## src/rtl/pipe_pkg.sv

```systemverilog
// Shared pipeline package: stage payload structs, widths, helpers.
// Exports PAYLOAD_W_DEF, word_t, aluop_t, *_t stage bundles, HALT_BIT_*.
package pipe_pkg;

    localparam int PAYLOAD_W_DEF = 128;
    localparam int XLEN          = 32;

    typedef logic [XLEN-1:0] word_t;

    typedef enum logic [3:0] {
        ALU_ADD, ALU_SUB, ALU_AND, ALU_OR,
        ALU_XOR, ALU_SLL, ALU_SRL, ALU_SRA,
        ALU_SLT, ALU_SLTU, ALU_PASS
    } aluop_t;

    // halt sits in the LSB of every bundle
    typedef struct packed {
        word_t pc;
        word_t instr;
        logic  halt;
    } if_id_t;

    typedef struct packed {
        word_t      pc;
        word_t      rs1_val;
        word_t      rs2_val;
        word_t      imm;
        aluop_t     aluop;
        logic [4:0] rd;
        logic       reg_we;
        logic       mem_re;
        logic       mem_we;
        logic       halt;
    } id_ex_t;

    typedef struct packed {
        word_t      alu_res;
        word_t      store_val;
        logic [4:0] rd;
        logic       reg_we;
        logic       mem_re;
        logic       mem_we;
        logic       halt;
    } ex_mem_t;

    typedef struct packed {
        word_t      wb_val;
        logic [4:0] rd;
        logic       reg_we;
        logic       halt;
    } mem_wb_t;

    localparam int IF_ID_W  = $bits(if_id_t);
    localparam int ID_EX_W  = $bits(id_ex_t);
    localparam int EX_MEM_W = $bits(ex_mem_t);
    localparam int MEM_WB_W = $bits(mem_wb_t);

    localparam int HALT_BIT_IF_ID  = 0;
    localparam int HALT_BIT_ID_EX  = 0;
    localparam int HALT_BIT_EX_MEM = 0;
    localparam int HALT_BIT_MEM_WB = 0;

    // pointer width; a single-entry ring still needs a 1-bit index
    function automatic int ptr_w(input int depth);
        return (depth > 1) ? $clog2(depth) : 1;
    endfunction

endpackage

```

## src/rtl/pipe_ring.sv

```systemverilog
// In-order circular store: DEPTH x W entries with rp/wp/count.
// Ports: clk, rst, clr, push, pop, wdata in; head, count out.
module pipe_ring
    import pipe_pkg::*;
#(
    parameter  int W        = PAYLOAD_W_DEF,
    parameter  int DEPTH    = 2,
    parameter  bit ZERO_CLR = 1'b1,
    localparam int CW       = $clog2(DEPTH + 1)
) (
    input  logic          clk,
    input  logic          rst,
    input  logic          clr,
    input  logic          push,
    input  logic          pop,
    input  logic [W-1:0]  wdata,
    output logic [W-1:0]  head,
    output logic [CW-1:0] count
);

    localparam int             PW   = ptr_w(DEPTH);
    localparam logic [PW-1:0]  LAST = PW'(DEPTH - 1);

    logic [W-1:0]  mem_q [DEPTH];
    logic [PW-1:0] rp_q, rp_d;
    logic [PW-1:0] wp_q, wp_d;
    logic [CW-1:0] cnt_q, cnt_d;

    // explicit wrap so DEPTH=3 goes 2 -> 0
    function automatic logic [PW-1:0] inc(input logic [PW-1:0] p);
        return (p == LAST) ? '0 : p + 1'b1;
    endfunction

    always_comb begin
        rp_d  = rp_q;
        wp_d  = wp_q;
        cnt_d = cnt_q;
        if (pop)
            rp_d = inc(rp_q);
        if (push)
            wp_d = inc(wp_q);
        case ({push, pop})
            2'b10:   cnt_d = cnt_q + 1'b1;
            2'b01:   cnt_d = cnt_q - 1'b1;
            default: cnt_d = cnt_q;
        endcase
    end

    always_ff @(posedge clk) begin
        if (rst) begin
            rp_q  <= '0;
            wp_q  <= '0;
            cnt_q <= '0;
            for (int i = 0; i < DEPTH; i++)
                mem_q[i] <= '0;
        end else if (clr) begin
            rp_q  <= '0;
            wp_q  <= '0;
            cnt_q <= '0;
            if (ZERO_CLR)
                for (int i = 0; i < DEPTH; i++)
                    mem_q[i] <= '0;
        end else begin
            rp_q  <= rp_d;
            wp_q  <= wp_d;
            cnt_q <= cnt_d;
            if (push)
                mem_q[wp_q] <= wdata;
        end
    end

    assign head  = mem_q[rp_q];
    assign count = cnt_q;

endmodule

```

## src/rtl/pipe_stage_buf.sv

```systemverilog
// Elastic stage buffer: valid/ready both sides, freeze, flush, halt.
// Ports: CLK, RST, in_*, out_*, freeze, flush, count, halt_seen.
module pipe_stage_buf
    import pipe_pkg::*;
#(
    parameter  int PAYLOAD_W     = PAYLOAD_W_DEF,
    parameter  int DEPTH         = 2,
    parameter  int ZERO_ON_FLUSH = 1,
    parameter  int HALT_BIT      = 0,
    localparam int CW            = $clog2(DEPTH + 1)
) (
    input  logic                 CLK,
    input  logic                 RST,
    input  logic                 in_valid,
    output logic                 in_ready,
    input  logic [PAYLOAD_W-1:0] in_data,
    output logic                 out_valid,
    input  logic                 out_ready,
    output logic [PAYLOAD_W-1:0] out_data,
    input  logic                 freeze,
    input  logic                 flush,
    output logic [CW-1:0]        count,
    output logic                 halt_seen
);

    localparam logic [CW-1:0] FULL = CW'(DEPTH);

    logic                 push, pop;
    logic                 halt_q, halt_d;
    logic [PAYLOAD_W-1:0] head;

    // reset, flush and freeze all block both handshakes
    assign in_ready  = (count < FULL) & ~freeze & ~flush & ~RST;
    assign out_valid = (count != '0);
    assign push      = in_valid & in_ready;
    assign pop       = out_valid & out_ready & ~freeze & ~flush & ~RST;

    pipe_ring #(
        .W        (PAYLOAD_W),
        .DEPTH    (DEPTH),
        .ZERO_CLR (ZERO_ON_FLUSH != 0)
    ) u_ring (
        .clk   (CLK),
        .rst   (RST),
        .clr   (flush),
        .push  (push),
        .pop   (pop),
        .wdata (in_data),
        .head  (head),
        .count (count)
    );

    assign out_data = (out_valid || ZERO_ON_FLUSH == 0) ? head : '0;

    assign halt_d = halt_q | (push & in_data[HALT_BIT]);

    always_ff @(posedge CLK) begin
        if (RST)
            halt_q <= 1'b0;
        else
            halt_q <= halt_d;
    end

    assign halt_seen = halt_q;

endmodule

```

## config.mk

```make
export PLATFORM = ihp-sg13g2
export DESIGN_NAME = pipe_stage_buf
export DESIGN_NICKNAME = d
export VERILOG_FILES = /design/src/rtl/pipe_pkg.sv /design/src/rtl/pipe_ring.sv /design/src/rtl/pipe_stage_buf.sv
export SDC_FILE = /design/constraint.sdc
export NUM_CORES = 1
export LEC_CHECK = 0
export BUFFER_PORTS_ARGS = -buffer_cell sg13g2_buf_1
export CAP_MARGIN = 30
export CORE_ASPECT_RATIO = 1.75
export CORE_MARGIN = 22
export CORE_UTILIZATION = 40
export DETAILED_ROUTE_END_ITERATION = 16
export GPL_TIMING_DRIVEN = 0
export SKIP_CTS_REPAIR_TIMING = 1
export SLEW_MARGIN = 20
export SYNTH_ARGS = -nofsm -noshare
export SYNTH_HDL_FRONTEND = slang
export SYNTH_HIERARCHICAL = 1
export SYNTH_SLANG_ARGS = --single-unit
```

## constraint.sdc

```tcl
create_clock -name CLK -period 1.6 [get_ports CLK]
set_clock_uncertainty 0.2 [all_clocks]
set_input_delay 0.08 -clock CLK [delete_from_list [all_inputs] [get_ports CLK]]
set_output_delay 0.08 -clock CLK [all_outputs]
set_load 0.05 [all_outputs]
```

* Yosys cells after proc, flatten, opt, wreduce, memory -nomap -nowiden
Memories as Yosys holds them, arrays and structs flattened. A register that Yosys moved wholly into a read port is not among the register bits.
Index checks and enable logic that the tools add are counted.
** Storage, ports and cells
- Memories :: 1
- Output and inout port bits :: 133
- Register bits after elaboration :: 5
- Bits in writable memories :: 256
** Cells by class
- Order comparisons :: 1
- Reduce and logical (&&, ||, !) cells :: 4
- $add $sub $neg :: 4
- Equal/unequal tests :: 2
- Bitwise operators :: 15
- Muxes and demuxes :: 20
** Memory list
- u_ring.mem_q :: words 2, width 128, rd ports 1, clocked after memory_dff 1, wr ports 2, line pipe_ring.sv:24 : logic [W-1:0] mem_q [DEPTH];
** Operator list (number)
- 2-to-1 mux 128 bit :: 4
- OR reduction 128 bit :: 1
- 2-to-1 mux 1 bit :: 15
- AND 1 bit :: 9
- one-hot mux 2 bit (2 select lines) :: 1
- nonzero test 2 bit :: 2
- inverter 1 bit :: 3
- bitwise OR 1 bit :: 3
- adder 1 bit, second input constant :: 2
- adder 2 x 1 -> 2 bit, second input constant :: 1
- == test 2 x 1 -> 1 bit, second input constant :: 1
- == test 2 bit, second input constant :: 1
- less-than comparator 2 bit, second input constant :: 1
- OR reduction 2 bit :: 1
- subtractor 2 x 1 -> 2 bit, second input constant :: 1

* Logic depth before layout (Yosys ltp)
Gate-level depths: netlist (run 1).
- Depth in word-level cells :: 11
- Gate-level depth with buffers :: 9

* Modules after synthesis
Netlist (run 1), hierarchy kept.
** Modules (own cells, without submodules)
- pipe_ring :: times used 1, sequential area each 12786.1 sq um, cells each 1281, area an instance 24802.8 sq um
- pipe_stage_buf :: times used 1, sequential area each 49.0 sq um, cells each 153, area an instance 1649.3 sq um

* Worst setup path after synthesis (run 1)
Ideal clock, no wire load.
- Path type :: register to register
- Start :: reg u_ring.cnt_q[1] (netlist: u_ring/count[1])
- End :: mem u_ring/mem_q[0][115] (netlist bit)
- Cell stages (with the launch flop) :: 9
- Setup slack :: -0.690 ns
- Path buffers :: 3
- Arrival time :: 1.965 ns
- Cell sequence :: dfrbpq_1 -> nor4_1 -> and2_1 -> buf_16 -> nor2b_2 -> buf_16 -> buf_16 -> nand2_2 -> a21oi_2
** RTL lines
- start, declared :: line pipe_ring.sv:27 : logic [CW-1:0] cnt_q, cnt_d;
- start signal, assigned :: line pipe_ring.sv:66 : cnt_q <= cnt_d;
- end, declared :: line pipe_ring.sv:24

==> results of run 1 <==
## path summary, 6_finish.rpt
check,startpoint,to,slack [ps]
min reg2reg,u_ring/mem_q[1][91],u_ring/mem_q[1][91],100
max,u_ring/count[1],u_ring/mem_q[0][55],-90
max reg2reg,u_ring/count[1],u_ring/mem_q[0][55],-90
min,in_data[28],u_ring/mem_q[1][28],-180
## metal layers
metal / global-route usage / vias to the layer above
Metal5: 0 / -
Metal4: 0.00237 / 4
Metal3: 0.137 / 182
Metal2: 0.239 / 5854
Metal1: - / 6408
## synth_stat cells
library cell | n | share of area
a21oi_2 | 146 | 0.080
buf_1 | 5 | 0.0014
nor4_1 | 2 | 0.00082
o21ai_1 | 1 | 0.00034
or2_1 | 2 | 0.00069
a21oi_1 | 111 | 0.038
buf_4 | 8 | 0.0044
buf_16 | 28 | 0.048
a21o_1 | 1 | 0.00048
and2_1 | 131 | 0.045
tiehi | 2 | 0.00055
buf_2 | 46 | 0.016
nand2_2 | 121 | 0.050
buf_8 | 31 | 0.028
nor2b_1 | 2 | 0.00069
nand2_1 | 392 | 0.11
nand2b_1 | 2 | 0.00069
a22oi_1 | 1 | 0.00041
xor2_1 | 1 | 0.00055
xnor2_1 | 2 | 0.0011
nor2_1 | 6 | 0.0016
dfrbpq_1 | 262 | 0.49
inv_1 | 1 | 0.00021
mux2_1 | 129 | 0.088
nor2b_2 | 1 | 0.00048
## metrics by stage
stage / utilization / total power [mW] / setup WS (ps)
final: 0.644 / 16.5 / -89.9
after global routing: 0.644 / 16.8 / -185
after CTS: 0.519 / 16.2 / -1000
after detailed placement: 0.485 / 9.57 / -1000
after global placement: 0.472 / 9.53 / 63.3
after floorplan: - / 9.30 / -191
## layout make-up
class | instances | area [um^2] | area share
buffer | 109 | 2720 | 0.0648
clock buffer | 49 | 2220 | 0.0529
clock inverter | 1 | 7.26 | 0.000173
inverter | 1 | 5.44 | 0.000130
multi-input combinational | 1051 | 12000 | 0.285
sequential | 262 | 12800 | 0.306
tie | 262 | 1900 | 0.0453
timing repair buffer | 580 | 10300 | 0.245
## critical path, cell delays in order (launching register included)
cell and delay, ps:
dfrbpq_2 200, nor4_2 160, and2_2 170, buf_16 90, nor2b_2 160, buf_16 110, buf_16 70, buf_16 80
buf_16 90, buf_16 70, nand2_2 60, a21oi_2 80
## state kept, by name, indices dropped and copies added, names as in the netlist, named ones only
signal and flops:
u_ring/count 2, u_ring/mem_q 256, u_ring/wp_q 1, u_ring/rp_q 1
halt_seen 1
## power groups by stage
stage	Clock, mW	Combinational (mW)	Sequential, mW
detailed placement	0	0.578	8.99
global route	6.93	1.00	8.92
floorplan	0	0.307	8.99
CTS	6.67	0.581	8.92
global placement	0	0.535	8.99
finish	6.64	0.937	8.92
## cells by family (layout without fill, tap and decap cells)
family | Yosys count | in the layout | share of synthesized area
xor+xnor | 3 | 3 | 0.00165
buf+inv | 119 | 740 | 0.0974
flops | 262 | 262 | 0.485
mux | 129 | 129 | 0.0885
simple gates | 659 | 659 | 0.207
compound gates | 260 | 260 | 0.119
other cells | 2 | 262 | 0.000549
==> results.md, run 1 <==
- Post-Synthesis Cells: 1,434
- Cts bufs inserted: between 40 and 50
- Uppermost layer routed: Metal5
- Yosys synthesis warning count: 4
- Sw Ratio: 0.161
- GR Overflow Total: 0
- WL Metal2: ~40 mm
- Tcrit/Tclk final: 1.06
- Worst min path class: input pin to register
- Failing checks: negative hold slack, negative setup slack
- Final net count: 2,443
- Max-fanout violation count: 0
- Sw Pwr: between 2 and 3 mW
- Reg power frac: 0.541
- Worst-Margin Slew: about 540 ps
- FILL cells: 3,006
- Max-cap violations: 0
- CP Capture Type: register
- Cell depth of the worst hold path: 3
- Post-synth cell types: 25
- Hold_ws: -177 ps
- Metal3 wire len: about 28 mm
- First-pass GRT wire length: 94.3 mm
- Mean post-synth cell area: about 18 um^2
- Cell Area, Placed: roughly 32,000 um^2
- Final Non-Filler Cells: roughly 2.3k
- Minimum clock period: 1690 ps
- CTS Buffer Depth: 3
- F_max: ~590 MHz
- Wire length on Metal4: 1.31 mm
- Crit Path Max Fanout: 8
- Pwr dens: between 300 and 400 nW/um^2
- Most frequent cells in the layout: 262 x tiehi, 262 x nand2_2, 259 x dfrbpq_1
- CP Launch Type: register
- Post-route setup TNS: -6550 ps
- Share of cells above drive strength 1: 0.400
- Tapcells: 0
- RSZ-0062 raised after global routing: true
- Required @ worst endpoint: approximately 1500 ps
- Clk slew on worst S/H paths: ~30 ps
- Status: complete, but fails checks
- Vias: 12.4k
- Internal power: between 10 and 15 mW
- Largest net degree at the start of global routing: 9
- Final Hold Viols: 2
- Final wirelength: 69.6 mm
- Slew Limit Headroom: 0.784
- Vias/cell: about 5.4
- FF-to-FF path depth: 11
- Crit path DAT: 1630 ps
- # rows: 89
- Final instance area: about 42,000 um^2
- GPL Wtd Cong: roughly 0.58
- Die height: about 380 um
- CTS Root Buffer Type: buf_16
- CTS tree: done
- Inst Count DP: slightly above 2k
- Combinational power share: 0.057
- Clk Latency, worst-skew pair: approximately 270 ps
- First drt pass iteration count: 4
- Syn Std Cell Area: 26,500 um^2
- CP Class: register to register
- Synth Register Bits: approximately 260
- Ant diodes: 0
- Lkg Pwr: ~1900 nW
- Final slew viol count: 0
- Core Footprint: ~65,000 um^2
- Area grow syn2layout: 58.7%
- Final setup violation count: slightly below 200
- Die area: around 92,000 um^2
- Vias in the first global route: between 10k and 15k
- Fin worst setup slack: -89.9 ps
- Initial DRC count: about 600
- Initial antenna violation count: 0
- Routed Antenna Nets: 0
- Chip Width: 238 um
- Starting Density: 0.405
- Gr usage total: 0.0918
- Clk sinks: approximately 260
- I/O Buffers: around 270
- Peak VDD IR: 9.89 mV
- DR WL/cell: around 30 um
- Placed wire-length estimate: just over 50 mm
- I/O pin total: between 200 and 300
- Drc violations: 0
- Htree depth: 3
- Seq/Total Area, Yosys: 0.485
- Clock network fraction of total power: 0.402
(Power assumes the default switching activity.)
==> run 2: changes to the inputs <==
--- a/config.mk
+++ b/config.mk
@@ -12,9 +12,11 @@
 export CORE_UTILIZATION = 40
 export DETAILED_ROUTE_END_ITERATION = 16
 export GPL_TIMING_DRIVEN = 0
+export PLACE_DENSITY = 0.73
 export SKIP_CTS_REPAIR_TIMING = 1
 export SLEW_MARGIN = 20
 export SYNTH_ARGS = -nofsm -noshare
 export SYNTH_HDL_FRONTEND = slang
 export SYNTH_HIERARCHICAL = 1
 export SYNTH_SLANG_ARGS = --single-unit
+export TNS_END_PERCENT = 20
==> results.md, run 2 (synthesized netlist as in run 1, its figures left out) <==
- Status: complete, but fails checks
- Failing checks: negative hold slack, negative setup slack
- Routed Antenna Nets: 0
- Share of cells above drive strength 1: 0.318
- Final net count: roughly 2.4k
- Hold_ws: -176 ps
- Crit path DAT: approximately 1600 ps
- Clock network fraction of total power: 0.404
- Final setup violation count: 9
- Worst min path class: input pin to register
- Htree depth: 3
- CTS tree: done
- GR Overflow Total: 0
- Slew Limit Headroom: 0.873
- R2R Path End: u_ring/count[1]
- Final instance area: 39,100 um^2
- Combinational power share: 0.053
- Largest Register: u_ring/mem_q
- Initial DRC count: roughly 800
- Vias: ~13k
- Sw Ratio: 0.160
- Initial antenna violation count: 1
- Peak VDD IR: 19.1 mV
- Clk slew on worst S/H paths: 30 ps
- Pwr dens: ~420 nW/um^2
- Vias/cell: around 5.5
- Clk Latency, worst-skew pair: 280 ps
- Drc violations: 0
- F_max: slightly above 600 MHz
- Final wirelength: between 70 and 80 mm
- CP Capture Type: register
- Max-fanout violation count: 0
- Die area: approximately 92,000 um^2
- First-pass GRT wire length: ~95 mm
- CP Class: register to register
- First drt pass iteration count: 5
- Internal power: about 14 mW
- Max-cap violations: 0
- DR WL/cell: slightly above 30 um
- Tapcells: 0
- Setup slack, reg-to-reg: -50 ps
- Most common cell after layout, fill and taps aside: nand2_1
- Worst-Margin Slew: 319 ps
- FF-to-FF path depth: 16
- Reg power frac: 0.543
- Max FFs per register: approximately 260
- CTS Buffer Depth: 3
- Lkg Pwr: a little over 2000 nW
- CP Launch Type: register
- Final slew viol count: 0
- Cell Area, Placed: 31,100 um^2
- Placed wire-length estimate: around 53 mm
- Most frequent cells in the layout: 363 x nand2_1, 262 x tiehi, 259 x dfrbpq_1
- I/O pin total: 267
- Critical path origin: u_ring/count[1]
- Die height: approximately 380 um
- Starting Density: 0.405
- Chip Width: 238 um
- Final Hold Viols: 2
- Tcrit/Tclk final: 1.03
- R2r startpoint: u_ring/count[1]
- Fin worst setup slack: -45.9 ps
- Area grow syn2layout: 47.9%
- Crit path capture: u_ring/count[1]
- Gr usage total: 0.0932
- Crit Path Max Fanout: 6
- Largest net degree at the start of global routing: 9
- GPL Wtd Cong: ~0.6
- Cts bufs inserted: 42
- RSZ-0062 raised after global routing: true
- Required @ worst endpoint: around 1600 ps
- I/O Buffers: between 200 and 300
- Core Footprint: about 65,000 um^2
- Sw Pwr: 2.62 mW
- Clk sinks: approximately 260
- Minimum clock period: ~1600 ps
- Vias in the first global route: around 12k
- CTS Root Buffer Type: buf_16
- # rows: 89
[run 2: cell count changes in the layout (fill, tap and decap cells not counted), sizes merged]
cell	delta
antennanp	+1
buf	-24
dlygate4sd3	+1
[run 2: worst min-delay path by stage]
stage	startpoint	to	slack [ps]	cells after the start
floorplan	in_data[100]	u_ring/mem_q[0][100]	-20	2
global placement	in_data[103]	u_ring/mem_q[0][103]	60	3
detailed placement	in_data[113]	u_ring/mem_q[0][113]	60	3
CTS	in_data[113]	u_ring/mem_q[0][113]	-260	3
global route	in_data[53]	u_ring/mem_q[0][53]	-230	3
finish	in_data[53]	u_ring/mem_q[0][53]	-180	3
[run 2: critical path: stages, from the launching register on]
cell,delay (ps)
dfrbpq_2,220
buf_1,80
buf_1,70
buf_1,70
buf_1,60
buf_1,70
buf_1,70
buf_1,70
buf_1,70
buf_1,70
buf_1,70
buf_1,70
buf_1,60
buf_1,60
buf_2,70
nor2_2,30
mux2_1,120
[run 2: layout make-up]
type | instances | area (um^2)
timing repair buffer | 550 | 8110
antenna | 1 | 5.44
tie | 262 | 1900
sequential | 262 | 12800
multi-input combinational | 1051 | 11300
inverter | 1 | 5.44
clock inverter | 1 | 7.26
clock buffer | 49 | 2220
buffer | 116 | 2750
fill | 3165 | 26100
[run 2: routing by layer]
layer	vias up	part of all wire	global-route usage	routed length (um)
Metal1	6374	-	-	-
Metal5	-	0	0	0
Metal4	0	0.036	0.000284	2570
Metal3	347	0.40	0.135	28400
Metal2	5969	0.57	0.250	40500
[run 2: power by group through the flow]
stage | sequential, mW | clock (mW) | combinational, mW
floorplan | 8.99 | 0 | 0.306
global placement | 8.99 | 0 | 0.510
detailed placement | 8.99 | 0 | 0.560
CTS | 8.92 | 6.69 | 0.563
global route | 8.92 | 6.95 | 0.927
finish | 8.92 | 6.63 | 0.864
[run 2: stage by stage]
step	TNS (ps)	utilization	setup slack [ps]	power, mW	std cells
after floorplan	-44780	-	-191	9.30	1694
after global placement	0	0.464	65.3	9.50	1960
after detailed placement	-191100	0.477	-981	9.55	2073
after CTS	-219330	0.511	-930	16.2	2123
after global routing	-14510	0.600	-138	16.8	2293
final	-122	0.600	-45.9	16.4	2293
==> run 3: changes to the inputs <==
--- a/config.mk
+++ b/config.mk
@@ -12,7 +12,7 @@
 export CORE_UTILIZATION = 40
 export DETAILED_ROUTE_END_ITERATION = 16
 export GPL_TIMING_DRIVEN = 0
-export PLACE_DENSITY = 0.73
+export PLACE_DENSITY = 0.58
 export SKIP_CTS_REPAIR_TIMING = 1
 export SLEW_MARGIN = 20
 export SYNTH_ARGS = -nofsm -noshare
==> results.md, run 3 (synthesized netlist as in run 1, its figures left out) <==
- Worst min path class: input pin to register
- Critical path origin: u_ring/count[1]
- Peak per-stage delay on the critical path: roughly 200 ps
- Pwr dens: 419 nW/um^2
- Cell-by-cell trace of the critical path: nor4_2 > and2_2 > nand2b_1 > buf_4 > buf_16 > buf_8 > buf_8 > buf_4 > nand2_1 > a21oi_2
- First-pass GRT wire length: 96.1 mm
- Crit Path Max Fanout: 8
- Tapcells: 0
- GR Overflow Total: 0
- Crit path DAT: ~1500 ps
- Die area: roughly 90,000 um^2
- DR WL/cell: 30.1 um
- Cts bufs inserted: between 40 and 50
- Share of cells above drive strength 1: 0.332
- Hold_ws: -186 ps
- CP Class: register to register
- Max-fanout violation count: 0
- Largest net degree at the start of global routing: 9
- First drt pass iteration count: 4
- Vias in the first global route: 12.2k
- Clk slew on worst S/H paths: 30 ps
- Most common cell after layout, fill and taps aside: nand2_1
- Post-route setup TNS: 0 ps
- # rows: slightly below 90
- Routed Antenna Nets: 0
- Worst-Margin Slew: 523 ps
- Final slew viol count: 0
- CTS Buffer Depth: 3
- Most frequent cells in the layout: 338 x nand2_1, 262 x tiehi, 259 x dfrbpq_1
- Required @ worst endpoint: around 1600 ps
- Final wirelength: between 60 and 70 mm
- Clk sinks: 262
- Minimum clock period: between 1500 and 2000 ps
- Failing checks: negative hold slack
- Final Hold Viols: 2
- CTS Root Buffer Type: buf_16
- I/O pin total: between 200 and 300
- Gr usage total: 0.0945
- Status: complete, but fails checks
- Max FFs per register: approximately 260
- Die height: just under 400 um
- Hold path start: in_data[93]
- R2r startpoint: u_ring/count[1]
- Clk Latency, worst-skew pair: between 200 and 300 ps
- GPL Wtd Cong: 0.582
- Total power: ~16 mW
- R2R Path End: u_ring/mem_q[0][42]
- Tcrit/Tclk final: 0.996
- Placed wire-length estimate: around 53 mm
- Final setup violation count: 0
- Vias/cell: roughly 5.3
- FILL cells: about 3.3k
- I/O Buffers: between 200 and 300
- Hold worst-path end: u_ring/mem_q[0][93]
- Peak VDD IR: about 31 mV
- Setup slack, reg-to-reg: between 6 and 7 ps
- Core Util, Final: 0.600
- Slew Limit Headroom: 0.791
- FF-to-FF path depth: 10
- Chip Width: ~240 um
- Core Footprint: around 65,000 um^2
- Final net count: about 2.4k
- CTS tree: done
- Lkg Pwr: 2010 nW
- Max-cap violations: 0
- Cell depth of the worst hold path: 3
- Htree depth: 3
- Largest Register: u_ring/mem_q
- RSZ-0062 raised after global routing: true
- Initial DRC count: slightly below 500
- Starting Density: 0.405
- Slowest library cell on the worst path: dfrbpq_2
- Area grow syn2layout: 48.0%
- Vias: around 12k
- CP Capture Type: register
- Ant diodes: 0
- CP Launch Type: register
- Initial antenna violation count: 0
- Drc violations: 0
- F_max: 628 MHz
[run 3: cell types whose count changed in the layout (fill, tap and decap cells not counted), sizes merged]
cell         before  now
buf             581  568
dlygate4sd3     134  132
antennanp         1    0
[run 3: worst max-delay path by stage]
stage / to / depth (start not counted)
after global placement: u_ring/mem_q[0][55] / 9
after CTS: u_ring/mem_q[0][29] / 10
after floorplan: u_ring/mem_q[0][115] / 8
final: u_ring/mem_q[0][42] / 10
after global routing: u_ring/mem_q[0][53] / 9
after detailed placement: u_ring/mem_q[0][29] / 11
[run 3: worst max-delay path, delay by kind of cell, from the launching register on]
kind / cells / cell delay [ps]
AOI/OAI and AO/OA: 1 / 70
buffers and inverters: 5 / 480
DFF: 1 / 200
and+or+nand+nor: 4 / 510
[run 3: cell type report]
class | instances | area [um^2] | share of cell area
clock buffers | 49 | 2220 | 0.0568
multi-input cells | 1051 | 11400 | 0.291
plain buffers | 116 | 2720 | 0.0695
tie cells | 262 | 1900 | 0.0486
inverters | 1 | 5.44 | 0.000139
clock inverters | 1 | 7.26 | 0.000185
repair buffers | 535 | 8050 | 0.206
flip-flops and latches | 262 | 12800 | 0.328
[run 3: report_power, final]
group	internal, mW	total [mW]	switching, mW
registers	8.91	8.92	0.00867
clock network	4.45	6.61	2.16
logic	0.420	0.855	0.435
[run 3: per-layer routing]
metal   vias up  GRT usage  routed length [um]
Metal3      176      0.144               29000
Metal2     5599      0.244               38300
Metal4        0   0.000616                1300
Metal5        -          0                   0
Metal1     6322          -                   -
[run 3: stage by stage]
step | hold WS (ps) | setup WS, ps | cell area [um^2] | std cells
5_1_grt | -218 | -95.3 | 39100 | 2277
2_1_floorplan | -20.8 | -191 | 28400 | 1694
4_1_cts | -254 | -911 | 33300 | 2123
3_3_place_gp | 63.0 | 57.8 | 30300 | 1960
6_report | -186 | 6.46 | 39100 | 2277
3_5_place_dp | 66.5 | -921 | 31100 | 2073
